`src/rtl/bist_seq_ctrl.sv`:
```
// BIST sequencer: drives LFSR patterns into a circuit-under-test and folds
// its responses into a 16-bit MISR signature.
module bist_seq_ctrl #(
  parameter int PAT_W = 8,
  parameter int IN_W  = 3,
  parameter int OUT_W = 6
) (
  input  logic             blif_clk_net,
  input  logic             blif_reset_net,
  input  logic             start,
  input  logic             abort,
  input  logic [PAT_W-1:0] num_pat,
  input  logic [15:0]      lfsr_seed,
  output logic             cut_rst,
  output logic [IN_W-1:0]  cut_in,
  input  logic [OUT_W-1:0] cut_out,
  output logic             busy,
  output logic             done,
  output logic [15:0]      signature,
  output logic [PAT_W-1:0] pat_idx
);

  typedef enum logic [2:0] {
    S_IDLE,
    S_INIT,
    S_APPLY,
    S_FLUSH,
    S_DONE
  } state_t;

  state_t           state_q, state_d;
  logic             init_cnt_q, init_cnt_d;
  logic [PAT_W-1:0] num_pat_q, num_pat_d;
  logic [PAT_W-1:0] pat_idx_q, pat_idx_d;
  logic [15:0]      lfsr_q, lfsr_d;
  logic [15:0]      misr_q, misr_d;
  logic [IN_W-1:0]  last_pat_q, last_pat_d;
  logic [15:0]      misr_in;

  // Shared shift/feedback step used by both the pattern LFSR and the MISR.
  function automatic logic [15:0] poly_shift(input logic [15:0] v);
    return {v[14:0], v[15] ^ v[13] ^ v[12] ^ v[10]};
  endfunction

  // Zero-extend the CUT response to the MISR width.
  always_comb begin
    misr_in = '0;
    misr_in[OUT_W-1:0] = cut_out;
  end

  // Next-state, datapath updates and outputs; abort overrides the normal flow.
  always_comb begin
    state_d    = state_q;
    init_cnt_d = init_cnt_q;
    num_pat_d  = num_pat_q;
    pat_idx_d  = pat_idx_q;
    lfsr_d     = lfsr_q;
    misr_d     = misr_q;
    last_pat_d = last_pat_q;
    cut_rst    = 1'b0;
    cut_in     = '0;
    done       = 1'b0;
    busy       = (state_q != S_IDLE);

    case (state_q)
      S_IDLE: begin
        if (start && !abort) begin
          state_d    = S_INIT;
          init_cnt_d = 1'b0;
          num_pat_d  = num_pat;
          lfsr_d     = (lfsr_seed == 16'h0000) ? 16'h0001 : lfsr_seed;
          // Clear on entry so the signature reads zero throughout INIT.
          misr_d     = 16'h0000;
          pat_idx_d  = '0;
        end
      end
      S_INIT: begin
        cut_rst    = 1'b1;
        init_cnt_d = 1'b1;
        if (init_cnt_q) begin
          state_d = (num_pat_q != '0) ? S_APPLY : S_DONE;
        end
      end
      S_APPLY: begin
        cut_in     = lfsr_q[IN_W-1:0];
        last_pat_d = lfsr_q[IN_W-1:0];
        lfsr_d     = poly_shift(lfsr_q);
        misr_d     = poly_shift(misr_q) ^ misr_in;
        pat_idx_d  = pat_idx_q + 1'b1;
        if (pat_idx_d == num_pat_q) begin
          state_d = S_FLUSH;
        end
      end
      S_FLUSH: begin
        // One extra capture for the response to the final pattern.
        cut_in  = last_pat_q;
        misr_d  = poly_shift(misr_q) ^ misr_in;
        state_d = S_DONE;
      end
      S_DONE: begin
        done    = 1'b1;
        state_d = S_IDLE;
      end
      default: begin
        state_d = S_IDLE;
      end
    endcase

    if (abort && (state_q != S_IDLE)) begin
      state_d    = S_IDLE;
      cut_rst    = 1'b0;
      done       = 1'b0;
      pat_idx_d  = pat_idx_q;
      misr_d     = misr_q;
      lfsr_d     = lfsr_q;
      last_pat_d = last_pat_q;
    end
  end

  // State and datapath registers with synchronous active-low reset.
  always_ff @(posedge blif_clk_net) begin
    if (!blif_reset_net) begin
      state_q    <= S_IDLE;
      init_cnt_q <= 1'b0;
      num_pat_q  <= '0;
      pat_idx_q  <= '0;
      lfsr_q     <= 16'h0001;
      misr_q     <= 16'h0000;
      last_pat_q <= '0;
    end else begin
      state_q    <= state_d;
      init_cnt_q <= init_cnt_d;
      num_pat_q  <= num_pat_d;
      pat_idx_q  <= pat_idx_d;
      lfsr_q     <= lfsr_d;
      misr_q     <= misr_d;
      last_pat_q <= last_pat_d;
    end
  end

  assign signature = misr_q;
  assign pat_idx   = pat_idx_q;

endmodule

```
`config.mk`:
```
export PLATFORM = ihp-sg13g2
export DESIGN_NAME = bist_seq_ctrl
export DESIGN_NICKNAME = d
export VERILOG_FILES = /design/src/rtl/bist_seq_ctrl.sv
export SDC_FILE = /design/constraint.sdc
export NUM_CORES = 1
export LEC_CHECK = 0
export ABC_CLOCK_PERIOD_IN_PS = 1300
export CAP_MARGIN = 30
export CORE_UTILIZATION = 55
export CTS_BUF_LIST = sg13g2_buf_2
export CTS_CLUSTER_DIAMETER = 100
export DETAILED_ROUTE_END_ITERATION = 10
export DONT_BUFFER_PORTS = 1
export PLACE_DENSITY = 0.76
export SKIP_LAST_GASP = 1
export SYNTH_ARGS = -nofsm -noshare
export SYNTH_HDL_FRONTEND = slang
export SYNTH_SLANG_ARGS = --single-unit
```
`constraint.sdc`:
```
create_clock -name blif_clk_net -period 1.3 [get_ports blif_clk_net]
set_input_delay 0.195 -clock blif_clk_net [delete_from_list [all_inputs] [get_ports blif_clk_net]]
set_output_delay 0.195 -clock blif_clk_net [all_outputs]
set_load 0.02 [all_outputs]
```
`ihp-sg13g2_excerpts/config.mk`:
```
# From ihp-sg13g2/config.mk (excerpt)
# A value set with ?= is a default, which the design's own settings replace.
export DONT_USE_CELLS += \
sg13g2_lgcp_1 \
sg13g2_sighold \
sg13g2_slgcp_1 \
sg13g2_dfrbp_2
export IO_PLACER_V ?= Metal2
export IO_PLACER_H ?= Metal3
export MIN_ROUTING_LAYER    ?= Metal2
export MAX_ROUTING_LAYER    ?= Metal5
```
`ihp-sg13g2_excerpts/tech.lef`:
```
# From ihp-sg13g2/lef/sg13g2_tech.lef (excerpt)
LAYER Metal1
  TYPE ROUTING ;
  DIRECTION HORIZONTAL ;
  PITCH 0.42 ;
  WIDTH 0.16 ;
END Metal1
LAYER Metal2
  TYPE ROUTING ;
  DIRECTION VERTICAL ;
  PITCH 0.48 ;
  WIDTH 0.20 ;
END Metal2
LAYER Metal3
  TYPE ROUTING ;
  DIRECTION HORIZONTAL ;
  PITCH 0.42 ;
  WIDTH 0.20 ;
END Metal3
LAYER Metal4
  TYPE ROUTING ;
  DIRECTION VERTICAL ;
  PITCH 0.48 ;
  WIDTH 0.20 ;
END Metal4
LAYER Metal5
  TYPE ROUTING ;
  DIRECTION HORIZONTAL ;
  PITCH 0.42 ;
  WIDTH 0.20 ;
END Metal5
# From ihp-sg13g2/lef/sg13g2_stdcell.lef (excerpt)
SITE CoreSite
  CLASS CORE ;
  SIZE 0.48 BY 3.78 ;
END CoreSite
```
`ihp-sg13g2_excerpts/setRC.tcl`:
```
# From ihp-sg13g2/setRC.tcl (excerpt)
# kohm/um and pF/um, for estimates until the routed wires are extracted.
set_layer_rc -layer Metal2 -resistance 2.53519E-03 -capacitance 1.69121E-04
set_layer_rc -layer Metal3 -resistance 1.54329E-03 -capacitance 1.82832E-04
set_layer_rc -layer Metal4 -resistance 6.31424E-04 -capacitance 1.66454E-04
set_layer_rc -layer Metal5 -resistance 6.84051E-04 -capacitance 8.57431E-05
set_wire_rc -signal -resistance 2.07259E-03 -capacitance 1.73072E-04
set_wire_rc -clock -resistance 2.48603E-03 -capacitance 1.44812E-04
```
`ihp-sg13g2_excerpts/cells.lib`:
```
/* Excerpt of the cell library that the flow read, with its values unchanged. Cells: for some kinds
   of gate, the type with the most total area after synthesis of run 1. Some cells of the worst
   setup path after synthesis of run 1 are included. Some of that path's arcs have their delay
   table, with only the index points near the path's slews and loads. Where several tables fit an
   arc's edges, the slowest sets its delay; tables that set no delay on this path are left out. The
   other tables are samples, cut to their first index points. Everything else is left out. */
/* ihp-sg13g2/lib/sg13g2_stdcell_typ_1p20V_25C.lib */
library (sg13g2_stdcell_typ_1p20V_25C) {
  delay_model : table_lookup;
  capacitive_load_unit (1,pf);
  leakage_power_unit : "1pW";
  time_unit : "1ns";
  voltage_unit : "1V";
  nom_temperature : 25;
  nom_voltage : 1.2;
  operating_conditions (sg13g2_stdcell_typ_1p20V_25C) {
    process : 1;
    temperature : 25;
    voltage : 1.2;
  }
  lu_table_template (TIMING_DELAY_7x7ds1) {
    variable_1 : input_net_transition;
    variable_2 : total_output_net_capacitance;
  }
  power_lut_template (passive_POWER_7x1ds1) {
    variable_1 : input_transition_time;
  }
  cell (sg13g2_a21oi_1) {
    area : 9.072;
    cell_leakage_power : 114.477;
    pin (Y) {
      direction : "output";
      function : "!((A1*A2)+B1)";
    }
    pin (A1) {
      direction : "input";
      capacitance : 0.00301392;
      rise_capacitance : 0.00298592;
      fall_capacitance : 0.00304192;
    }
    pin (A2) {
      direction : "input";
      capacitance : 0.00304949;
      rise_capacitance : 0.00309582;
      fall_capacitance : 0.00300316;
    }
    pin (B1) {
      direction : "input";
      capacitance : 0.00287829;
      rise_capacitance : 0.0029488;
      fall_capacitance : 0.00280779;
    }
  }
  cell (sg13g2_a221oi_1) {
    area : 14.5152;
    pin (Y) {
      direction : "output";
      function : "!((A1*A2)+(B1*B2)+C1)";
      timing () {
        related_pin : "A2";
        timing_sense : negative_unate;
        timing_type : combinational;
        when : "(A1 * B1 * !B2 * !C1)";
        cell_rise (TIMING_DELAY_7x7ds1) {
          index_1 ("0.0186, 0.0966, 0.174");
          index_2 ("0.001, 0.0234");
          values ( \
            "0.118621, 0.318279", \
            "0.148888, 0.349803", \
            "0.16945, 0.373222" \
          );
        }
      }
    }
    pin (A1) {
      direction : "input";
      capacitance : 0.00296655;
      rise_capacitance : 0.00294125;
      fall_capacitance : 0.00299185;
    }
    pin (A2) {
      direction : "input";
      capacitance : 0.00300247;
      rise_capacitance : 0.00305076;
      fall_capacitance : 0.00295419;
    }
    pin (B1) {
      direction : "input";
      capacitance : 0.00292453;
      rise_capacitance : 0.00291621;
      fall_capacitance : 0.00293285;
    }
    pin (B2) {
      direction : "input";
      capacitance : 0.00302059;
      rise_capacitance : 0.00308525;
      fall_capacitance : 0.00295594;
    }
    pin (C1) {
      direction : "input";
      capacitance : 0.0028559;
      rise_capacitance : 0.00293337;
      fall_capacitance : 0.00277843;
    }
  }
  cell (sg13g2_and4_1) {
    area : 14.5152;
    pin (X) {
      direction : "output";
      function : "(A*B*C*D)";
      timing () {
        related_pin : "A";
        timing_sense : positive_unate;
        timing_type : combinational;
        cell_rise (TIMING_DELAY_7x7ds1) {
          index_1 ("0.0966, 0.174");
          index_2 ("0.001, 0.0234");
          values ( \
            "0.14386, 0.227413", \
            "0.168425, 0.252895" \
          );
        }
      }
    }
    pin (A) {
      direction : "input";
      capacitance : 0.00236977;
      rise_capacitance : 0.0023564;
      fall_capacitance : 0.00238314;
    }
    pin (B) {
      direction : "input";
      capacitance : 0.00249579;
      rise_capacitance : 0.00253026;
      fall_capacitance : 0.00246131;
    }
    pin (C) {
      direction : "input";
      capacitance : 0.00249119;
      rise_capacitance : 0.00253497;
      fall_capacitance : 0.00244741;
    }
    pin (D) {
      direction : "input";
      capacitance : 0.00249915;
      rise_capacitance : 0.00255237;
      fall_capacitance : 0.00244592;
    }
  }
  cell (sg13g2_buf_1) {
    area : 7.2576;
    pin (X) {
      direction : "output";
      function : "A";
      timing () {
        related_pin : "A";
        timing_sense : positive_unate;
        timing_type : combinational;
        cell_rise (TIMING_DELAY_7x7ds1) {
          index_1 ("0.0966, 0.174");
          index_2 ("0.0234, 0.039");
          values ( \
            "0.149228, 0.192875", \
            "0.170779, 0.214343" \
          );
        }
      }
    }
    pin (A) {
      direction : "input";
      capacitance : 0.00226339;
      rise_capacitance : 0.00229273;
      fall_capacitance : 0.00223405;
    }
  }
  cell (sg13g2_dfrbpq_1) {
    area : 48.9888;
    cell_leakage_power : 510.516;
    pin (Q) {
      direction : "output";
      function : "IQ";
      timing () {
        related_pin : "CLK";
        timing_sense : non_unate;
        timing_type : rising_edge;
        cell_rise (TIMING_DELAY_7x7ds1) {
          index_1 ("0.0186, 0.0966");
          index_2 ("0.0234, 0.039");
          values ( \
            "0.221556, 0.264872", \
            "0.259702, 0.303134" \
          );
        }
      }
    }
    pin (CLK) {
      direction : "input";
      capacitance : 0.00276968;
      rise_capacitance : 0.00296935;
      fall_capacitance : 0.00253673;
      internal_power () {
        rise_power (passive_POWER_7x1ds1) {
          index_1 ("0.0186, 0.0966, 0.174");
          values ( \
            "0.0110468, 0.0106605, 0.0106869" \
          );
        }
      }
    }
    pin (D) {
      direction : "input";
      capacitance : 0.00141962;
      rise_capacitance : 0.00140953;
      fall_capacitance : 0.00142972;
    }
    pin (RESET_B) {
      direction : "input";
      capacitance : 0.00508666;
      rise_capacitance : 0.00509659;
      fall_capacitance : 0.00507838;
    }
    ff (IQ,IQN) {
      clear : "RESET_B'";
      clocked_on : "CLK";
      next_state : "D";
    }
  }
  cell (sg13g2_mux2_1) {
    area : 18.144;
    pin (X) {
      direction : "output";
      function : "(!S*A0)+(S*A1)";
      timing () {
        related_pin : "S";
        timing_sense : negative_unate;
        timing_type : combinational;
        when : "(A0 * !A1)";
        cell_fall (TIMING_DELAY_7x7ds1) {
          index_1 ("0.0966, 0.174, 0.3294");
          index_2 ("0.001, 0.0234");
          values ( \
            "0.171992, 0.237997", \
            "0.193266, 0.259153", \
            "0.223782, 0.289763" \
          );
        }
      }
    }
    pin (A0) {
      direction : "input";
      capacitance : 0.00278055;
      rise_capacitance : 0.00282301;
      fall_capacitance : 0.00273808;
    }
    pin (A1) {
      direction : "input";
      capacitance : 0.00288461;
      rise_capacitance : 0.0029269;
      fall_capacitance : 0.00284232;
    }
    pin (S) {
      direction : "input";
      capacitance : 0.00505031;
      rise_capacitance : 0.00509659;
      fall_capacitance : 0.00500403;
    }
  }
  cell (sg13g2_nand2_1) {
    area : 7.2576;
    pin (Y) {
      direction : "output";
      function : "!(A*B)";
      timing () {
        related_pin : "B";
        timing_sense : negative_unate;
        timing_type : combinational;
        cell_fall (TIMING_DELAY_7x7ds1) {
          index_1 ("0.0186, 0.0966, 0.174");
          index_2 ("0.001, 0.0234");
          values ( \
            "0.0350609, 0.128175", \
            "0.0596944, 0.16506", \
            "0.0739712, 0.196359" \
          );
        }
      }
    }
    pin (A) {
      direction : "input";
      capacitance : 0.00288593;
      rise_capacitance : 0.00292764;
      fall_capacitance : 0.00284422;
    }
    pin (B) {
      direction : "input";
      capacitance : 0.00297812;
      rise_capacitance : 0.00309603;
      fall_capacitance : 0.0028602;
    }
  }
  cell (sg13g2_nor2_1) {
    area : 7.2576;
    cell_leakage_power : 82.9235;
    pin (Y) {
      direction : "output";
      function : "!(A+B)";
    }
    pin (A) {
      direction : "input";
      capacitance : 0.00304068;
      rise_capacitance : 0.00301218;
      fall_capacitance : 0.00306918;
    }
    pin (B) {
      direction : "input";
      capacitance : 0.00291906;
      rise_capacitance : 0.00299277;
      fall_capacitance : 0.00284534;
    }
  }
  cell (sg13g2_xnor2_1) {
    area : 14.5152;
    pin (Y) {
      direction : "output";
      function : "!(A^B)";
      timing () {
        related_pin : "A";
        timing_sense : non_unate;
        timing_type : combinational;
        cell_rise (TIMING_DELAY_7x7ds1) {
          index_1 ("0.0186, 0.0966, 0.174");
          index_2 ("0.001, 0.0234");
          values ( \
            "0.0543961, 0.186415", \
            "0.0819378, 0.218583", \
            "0.0990472, 0.246367" \
          );
        }
      }
    }
    pin (A) {
      direction : "input";
      capacitance : 0.00562179;
      rise_capacitance : 0.00565498;
      fall_capacitance : 0.0055886;
    }
    pin (B) {
      direction : "input";
      capacitance : 0.00508831;
      rise_capacitance : 0.00510961;
      fall_capacitance : 0.00506701;
    }
  }
}
```
Yosys cells after proc, flatten, opt, wreduce, memory -nomap -nowiden
Index checks and enable logic that the tools add are counted.
- register bits: 55
- bits of input ports: 34
- output and inout port bits: 30
- logic and storage cells: 62
- $add $sub $neg: 1
- equal/unequal tests: 8
- muxes and demuxes: 19
- bitwise operators: 9
- reductions and logical operators: 18
- operator list (kind ; number):
    16-bit one-hot mux with 2 select lines ; 2
    16-bit 2-to-1 mux ; 3
    16-bit zero test ; 1
    8-bit one-hot mux with 2 select lines ; 1
    16-bit by 6-bit XOR with 16-bit output ; 1
    3-bit 2-to-1 mux ; 4
    3-bit one-hot mux with 4 select lines ; 1
    3-bit AND reduction ; 3
    8-bit by 1-bit adder with 8-bit output, second input constant ; 1
    8-bit == test ; 1
    8-bit 2-to-1 mux ; 1
    8-bit nonzero test ; 1
    3-bit by 2-bit == test with 1-bit output, second input constant ; 2
    2-bit inequality test, second input constant ; 3
    3-bit one-hot mux with 2 select lines ; 1
    2-bit AND reduction ; 3
    2-bit nonzero test ; 3
    1-bit XOR ; 6
    1-bit 2-to-1 mux ; 5
    2-bit OR reduction ; 2
    3-bit by 1-bit == test with 1-bit output, second input constant ; 1
    3-bit == test, second input constant ; 1
    3-bit zero test ; 1
    3-bit nonzero test ; 1
    4 further kinds ; 6

Longest topological paths before layout
Gate-level depths: netlist of run 1.
- depth in word-level cells: 5
- gate-level depth with buffers: 7
- mapped depth without buffers: 6

Worst setup path after synthesis of run 1
Ideal clock, no wire load.
- kind: reg-to-reg
- from: register pat_idx_q[0], in the netlist pat_idx[0]
- to: register state_q[0]
- setup time: 122 ps
- arrival: 1263 ps
- data required time: 1178 ps
- path slack: -85 ps
- cell stages (with the launch flop): 8
- buffers on the path: 1
- period minus slack after synthesis: 1385 ps
- cell sequence: dfrbpq_1 > buf_1 > and4_1 > nand2_1 > xnor2_1 > nand3_1 > a221oi_1 > mux2_1
- word-level cells in the longest chain between the ends: 4
- RTL lines (what ; RTL line ; source):
    start, declared ; 34 ; logic [PAT_W-1:0] pat_idx_q, pat_idx_d;
    start signal, assigned ; 134 ; pat_idx_q <= pat_idx_d;
    8-bit by 1-bit adder with 8-bit output ; 89 ; pat_idx_d = pat_idx_q + 1'b1;
    8-bit == test ; 90 ; if (pat_idx_d == num_pat_q) begin
    2-bit inequality test (no source line) ; - ;
    3-bit AND reduction (no source line) ; - ;
    end signal, assigned ; 131 ; state_q <= state_d;
    end, declared ; 31 ; state_t state_q, state_d;
Every way passes these cells.
A chain may end at the register's enable or synchronous reset.

Worst setup path in the final report of run 1
- from: register state_q[2]
- to: output cut_rst
- word-level cells in the longest chain between the ends: 3
- elaborated cells on any way between the ends: 5
- those cells by class: eq/ne: 1; mux: 2; reduce/logical: 2
- RTL lines (what ; RTL line ; source):
    3-bit by 1-bit == test with 1-bit output / 3-bit nonzero test (equally long branches) ; 65, 109 ;
    1-bit 2-to-1 mux / 1-bit logical AND (equally long branches) ; 65, 109 ;
    1-bit 2-to-1 mux (*) ; 109 ; if (abort && (state_q != S_IDLE)) begin
    end, declared ; 14 ; output logic cut_rst,
Mark *: on every way between the ends. The rest lies on a longest branch, timed or not.

Use of the excerpt's cells after synthesis of run 1
- cells by type (cell type ; number ; area (um^2)):
    dfrbpq_1 ; 55 ; 2694.4
    a21oi_1 ; 41 ; 372.0
    nor2_1 ; 51 ; 370.1
    nand2_1 ; 50 ; 362.9
    mux2_1 ; 17 ; 308.4
    xnor2_1 ; 14 ; 203.2
    buf_1 ; 20 ; 145.2
    a221oi_1 ; 3 ; 43.5
    and4_1 ; 3 ; 43.5
    types not in the excerpt (20) ; 116 ; 1148.3
    total ; 370 ; 5691.5

Slew, load and delay along the worst setup path after synthesis of run 1
Ideal clock, no wire load.
- kind: reg-to-reg
- clock arrival at the launching flip-flop: 0.0000 ns
- arcs (cell type ; timing arc ; transitions ; input transition (ns) ; fanout ; load capacitance (pF) ; arc delay (ns)):
    dfrbpq_1 ; CLK -> Q ; rise -> rise ; 0.0000 ; 3 ; 0.0252 ; 0.2174
    buf_1 ; A -> X ; rise -> rise ; 0.1103 ; 10 ; 0.0276 ; 0.1649
    and4_1 ; A -> X ; rise -> rise ; 0.1212 ; 4 ; 0.0168 ; 0.2109
    nand2_1 ; B -> Y ; rise -> fall ; 0.0924 ; 3 ; 0.0112 ; 0.1059
    xnor2_1 ; A -> Y ; fall -> rise ; 0.1012 ; 1 ; 0.0031 ; 0.0959
    nand3_1 ; B -> Y ; rise -> fall ; 0.0680 ; 1 ; 0.0030 ; 0.0821
    a221oi_1 ; A2 -> Y ; fall -> rise ; 0.0583 ; 2 ; 0.0077 ; 0.1938
    mux2_1 ; S -> X ; rise -> fall ; 0.1649 ; 1 ; 0.0014 ; 0.1920
- arrival: 1.2630 ns
- data required time: 1.1781 ns
- path slack: -0.0849 ns

==> summary.md, run 1 <==
| Metric | Value |
|---|---|
| Top post-synthesis cells by area | dfrbpq_1 47%, a21oi_1 6.5%, nor2_1 6.5%, nand2_1 6.4%, mux2_1 5.4% |
| Share of layout cells above drive strength 1 | about 6.3% |
| Mux share of post-synthesis cell area | under 10% |
| Overall power | around 3.4 mW |
| Crit path DAT | 1090 ps |
| Dominant synthesized flop cell | dfrbpq_1 |
| CP Capture Type | output port |
| Yosys reg bits | 55 |
| Nets@finish | roughly 510 |
| H-Tree Depth | 3 |
| Dpl cells | ~450 |
| Most frequent cell after synthesis | dfrbpq_1 |
| Worst VDD drop | between 0.004 and 0.005 V |
| Fin area | 6560 µm² |
| # port buffers | 0 |
| Ant. Diodes | 0 |
| I/O pin total | between 60 and 70 |
| Initial Utilization | roughly 57% |
| TritonRoute pass-1 iters | 4 |
| Syn Inst Count | 370 |
| Die Ht | around 140 µm |
| Gpl congestion | ~0.52 |
| Synthesized area | 5690 µm² |
| Compound-Gate Fraction of Synth Area | under 10% |
| Slew @ Worst Pin | between 200 and 300 ps |
| Setup ws final | 14.4 ps |
| Worst hold margin | approximately 37 ps |
| Skew final | approximately 11 ps |
| Crit share post-route | roughly 99% |
| Reg clk slew, reported paths | ~90 ps |
| Routed WL | approximately 11 mm |
| Final setup TNS | 0 ps |
| Wire per inst | around 23 µm |
| Post-DP Area | just over 6000 µm² |
| Share of the synthesized area in the top cell type | 47.3% |
| First-pass GRT wire length | 17.4 mm |
| Clock Latency Late Sink | approximately 280 ps |
| Area growth from synthesis to layout | 15.2% |
| Routed via count | around 2700 |
| Distinct cells, synth | 29 |
| PwrDens | between 500 and 600 nW/µm² |
| Maxcap violations | 0 |
| Total CTS buffers | 9 |
| Final Setup Violations | 0 |
| HPWL after DPL | between 8 and 9 mm |
| Vias in the first global route | about 2700 |
| Top post-synthesis cells by count | 55 x dfrbpq_1, 51 x nor2_1, 50 x nand2_1, 41 x a21oi_1, 28 x nand3_1 |
| Clock sinks | 55 |
| Largest net degree at the start of global routing | 9 |
| Largest family of logic cells by synthesized area | simple AND/OR/NAND/NOR gates |
| Row Count | 26 |
| CORE AREA | 9950 µm² |
| Die area | ~19000 µm² |
| Setup CP Type | reg2out |
| Yosys warning count | 1 |
| Min cycle time layout | about 1300 ps |
| Post-synthesis simple-gate area fraction | between 20% and 30% |
| Worst setup SP type | register |
| Final core occ | about two thirds |
| Well Taps | 0 |
| Max-slew violations | 0 |
| CTS root buf | buf_2 |
| WP data required | approximately 1100 ps |
| Layout Cells excl Fill | around 480 |
| DRT iter0 DRCs | 220 |
| Area leader, netlist | dfrbpq_1 |
| Max-fanout violation count | 0 |
| Detail Route Antenna Nets | 0 |
| Fmax | a little under 800 MHz |
| Die Span X | approximately 140 µm |
| Syn_area_per_cell | approximately 15 µm² |
| DRC Markers | 0 |
| Status | complete, no violations |
| Vias per cell | 5.75 |
| Crit Path Max Fanout | 8 |
| Filler cells | between 500 and 600 |
| GR Overflow Total | 0 |
| RSZ-0062 raised after global routing | yes |
| Xor/xnor share of the synthesized area | a little over 5% |
| Dpl ws | -5.59 ps |
| Sequential area share after synthesis | 47.3% |
| Clk buf depth | 2 |
| CTS tree | done |
| Worst slew margin | between 90 and 100% |
| Hold Vio Cnt, Final | 0 |
| Min-Delay Path Class | in2reg |
| Antenna violations before repair | 0 |
| Leak Pwr | between 200 and 250 nW |
| Tot GR Track Use | under 10% |
[worst max-delay path: stages, from the launching register on]
cell	delay, ps
dfrbpq_1	290
nor2_1	240
nand2_1	150
nor2_2	140
[cell usage in the layout (no fill, tap or decap), types with 2 or more instances in the layout]
cell type      instances
a21oi_2                3
buf_1                 50
xnor2_1               14
xor2_1                 6
dfrbpq_2               4
nor2b_1               10
inv_1                  6
and4_1                 2
and2_1                 4
dfrbpq_1              51
nor3_1                23
o21ai_1                8
nor2_1                50
a21oi_1               38
nand2b_1               5
a22oi_1                6
dlygate4sd3_1          7
tiehi                 55
buf_2                 18
mux2_1                17
a221oi_1               3
nand2_1               49
nand3_1               28
nor4_1                 8
[sequential cells by signal, summed over array words and instances, names as in the netlist]
register / count
lfsr_q: 16
pat_idx: 8
last_pat_q: 3
init_cnt_q: 1
signature: 16
num_pat_q: 8
state_q: 3
[per-layer routing]
layer	wire, µm	GRT usage, %	up-vias
Metal5	0	0	-
Metal4	329	0	0
Metal3	4870	13.1	52
Metal2	5880	21.2	1224
Metal1	-	-	1461
[path summary, 6_finish.rpt]
check,startpoint,to,slack [ps],depth (start not counted)
setup / recovery,state_q[2],cut_rst,10,3
hold / removal,num_pat[7],num_pat_q[7],40,2
hold reg to reg,last_pat_q[1],last_pat_q[1],310,2
setup reg to reg,state_q[2],signature[3],20,5
[logic make-up after synthesis]
family | after synthesis
compound gates | 59
xor+xnor | 20
buf+inv | 29
flops | 55
mux | 17
other cells | 1
simple gates | 189
[what timing repair did]
| action | in CTS | in global routing |
|---|---|---|
| pin swaps | 1 | 4 |
| setup endpoints to repair | 5 | 30 |
| hold endpoints to repair | 2 | 6 |
| setup buffers | 0 | 5 |
| gates cloned | 0 | 0 |
| hold buffers | 1 | 6 |
| gates resized for setup | 7 | 3 |
[cell type report]
cell class,count,area [µm²],share of cell area [%]
sequential,55,2700,41.2
tie,55,399,6.09
inverter,5,27.2,0.415
multi-input combinational,285,2780,42.4
clock inverter,1,5.44,0.0830
clock buffer,15,136,2.08
timing repair buffer,60,504,7.69
[where the power goes]
part	switching, mW	internal (mW)	total, mW
clock network	0.366	0.227	0.593
registers	0.0500	2.35	2.40
logic	0.230	0.150	0.380
(Power assumes the default switching activity.)
==> run 2, diff against run 1 <==
--- a/config.mk
+++ b/config.mk
@@ -5,14 +5,13 @@
 export SDC_FILE = /design/constraint.sdc
 export NUM_CORES = 1
 export LEC_CHECK = 0
-export ABC_CLOCK_PERIOD_IN_PS = 1300
 export CAP_MARGIN = 30
 export CORE_UTILIZATION = 55
 export CTS_BUF_LIST = sg13g2_buf_2
 export CTS_CLUSTER_DIAMETER = 100
 export DETAILED_ROUTE_END_ITERATION = 10
 export DONT_BUFFER_PORTS = 1
-export PLACE_DENSITY = 0.76
+export PLACE_DENSITY_LB_ADDON = 0.15
 export SKIP_LAST_GASP = 1
 export SYNTH_ARGS = -nofsm -noshare
 export SYNTH_HDL_FRONTEND = slang
==> summary.md, run 2 (same netlist as run 1, synthesis figures left out) <==
| Metric | Value |
|---|---|
| Status | complete, no violations |
| Largest net degree at the start of global routing | 9 |
| Routed via count | between 2000 and 3000 |
| CTS tree | done |
| CORE AREA | roughly 10000 µm² |
| Register Area | approximately 2700 µm² |
| Gpl congestion | roughly 0.53 |
| Die area | roughly 19000 µm² |
| Die Span X | 137 µm |
| Min-Delay Path Class | in2reg |
| Crit share post-route | a little over nine tenths |
| Vias in the first global route | between 2000 and 3000 |
| Wire per inst | ~24 µm |
| First-pass GRT wire length | 17.7 mm |
| Commonest non-fill, non-tap cells in the layout | 55 x tiehi, 51 x buf_1, 49 x nor2_1, 49 x dfrbpq_1, 48 x nand2_1 |
| CTS root buf | buf_2 |
| Die Ht | roughly 140 µm |
| Antenna violations before repair | 0 |
| Clk buf depth | 2 |
| Filler cells | 526 |
| Well Taps | 0 |
| DRC Markers | 0 |
| Tot GR Track Use | 8.49% |
| Share of layout cells above drive strength 1 | 8.71% |
| Row Count | 26 |
| Setup CP Type | reg2reg |
| WP data required | roughly 1500 ps |
| Overall power | 3.39 mW |
| H-Tree Depth | 3 |
| Max-fanout violation count | 0 |
| RSZ-0062 raised after global routing | yes |
| Clock Latency Late Sink | ~270 ps |
| Total CTS buffers | 9 |
| Hold Vio Cnt, Final | 0 |
| Detail Route Antenna Nets | 0 |
| Leak Pwr | roughly 230 nW |
| Nets@finish | between 500 and 600 |
| Worst slew margin | about nine tenths |
| Worst setup SP type | register |
| HPWL after DPL | around 8.9 mm |
| DRT iter0 DRCs | between 150 and 200 |
| Skew final | approximately 17 ps |
| Area growth from synthesis to layout | 17.8% |
| CP Capture Type | register |
| Maxcap violations | 0 |
| Vias per cell | ~6 |
| TritonRoute pass-1 iters | 6 |
| Initial Utilization | 57.2% |
| Crit path DAT | around 1500 ps |
| GR Overflow Total | 0 |
| # port buffers | 0 |
| Slew @ Worst Pin | 251 ps |
| Worst VDD drop | ~0.0066 V |
| Multi-input gate area | 2800 µm² |
| Max-slew violations | 0 |
| Clock sinks | between 50 and 60 |
| Routed WL | roughly 11 mm |
| Min cycle time layout | 1280 ps |
| Reg clk slew, reported paths | roughly 90 ps |
| PwrDens | just over 500 nW/µm² |
| Crit Path Max Fanout | 4 |
| Final setup TNS | 0 ps |
| Fmax | 779 MHz |
| I/O pin total | between 60 and 70 |
| Most common cell after layout, fill and taps aside | tiehi |
| Ant. Diodes | 0 |
| Final Setup Violations | 0 |
==> run 2: cell count changes in the layout (fill, tap and decap cells not counted) <==
cell	before	now
nor2_1	50	49
nor2b_1	10	8
buf_8	0	4
nand2_1	49	48
buf_1	50	51
dfrbpq_1	51	49
dfrbpq_2	4	6
nor2b_2	1	3
buf_2	18	17
buf_4	0	2
nor3_1	23	22
nand2_2	1	2
nor2_2	1	2
nor3_2	1	2
==> run 2: metrics by stage <==
step	setup slack [ps]	utilization (%)	std cells	area, µm²	hold WS (ps)
3_3_place_gp	48.9	63.5	453	6320	278
5_1_grt	-88.3	67.3	482	6700	1.67
4_1_cts	-12.6	65.3	470	6500	10.9
2_1_floorplan	-11.4	-	424	6100	276
3_5_place_dp	8.69	63.5	453	6320	282
6_report	16.4	67.3	482	6700	34.9
==> run 2: critical path, cell delays in order, from the launching register on <==
cell and delay [ps]:
dfrbpq_2 240, and4_2 230, mux2_1 180, nand2b_1 50, nand3_1 70, a221oi_1 210, buf_1 120, and2_1 80
==> run 2: final timing paths <==
kind                  from       endpoint  slack [ps]  cells past startpoint
max             pat_idx[0]     state_q[2]          20                      7
min reg2reg  last_pat_q[2]  last_pat_q[2]         310                      2
min             num_pat[4]   num_pat_q[4]          30                      2
max reg2reg     pat_idx[0]     state_q[2]          20                      7
==> run 2: report_power, final <==
part | switching [mW] | internal (mW) | total (mW)
Combinational | 0.235 | 0.160 | 0.396
Sequential | 0.0479 | 2.36 | 2.40
Clock | 0.361 | 0.228 | 0.589
==> run 2: what timing repair did <==
item	in CTS	in global routing
hold buffers	1	6
endpoints found under the hold margin	2	6
endpoints found under the setup margin	4	15
setup buffers	0	6
pin swaps	1	10
resized for setup	7	13
==> run 2: cell type report <==
class,count,area share (%)
Clock inverter,1,0.0812
Clock buffer,15,2.03
Inverter,5,0.406
Tie cell,55,5.96
Timing Repair Buffer,66,9.34
Multi-Input combinational cell,285,41.8
Sequential cell,55,40.4
==> run 2: layer usage <==
| layer | routed length (µm) | vias up | share of wire, % | global-route usage [%] |
|---|---|---|---|---|
| Metal1 | - | 1478 | - | - |
| Metal2 | 6060 | 1250 | 53 | 22.1 |
| Metal3 | 4810 | 83 | 42 | 12.9 |
| Metal4 | 453 | 6 | 4.0 | 0.101 |
| Metal5 | 54 | - | 0.47 | 0 |
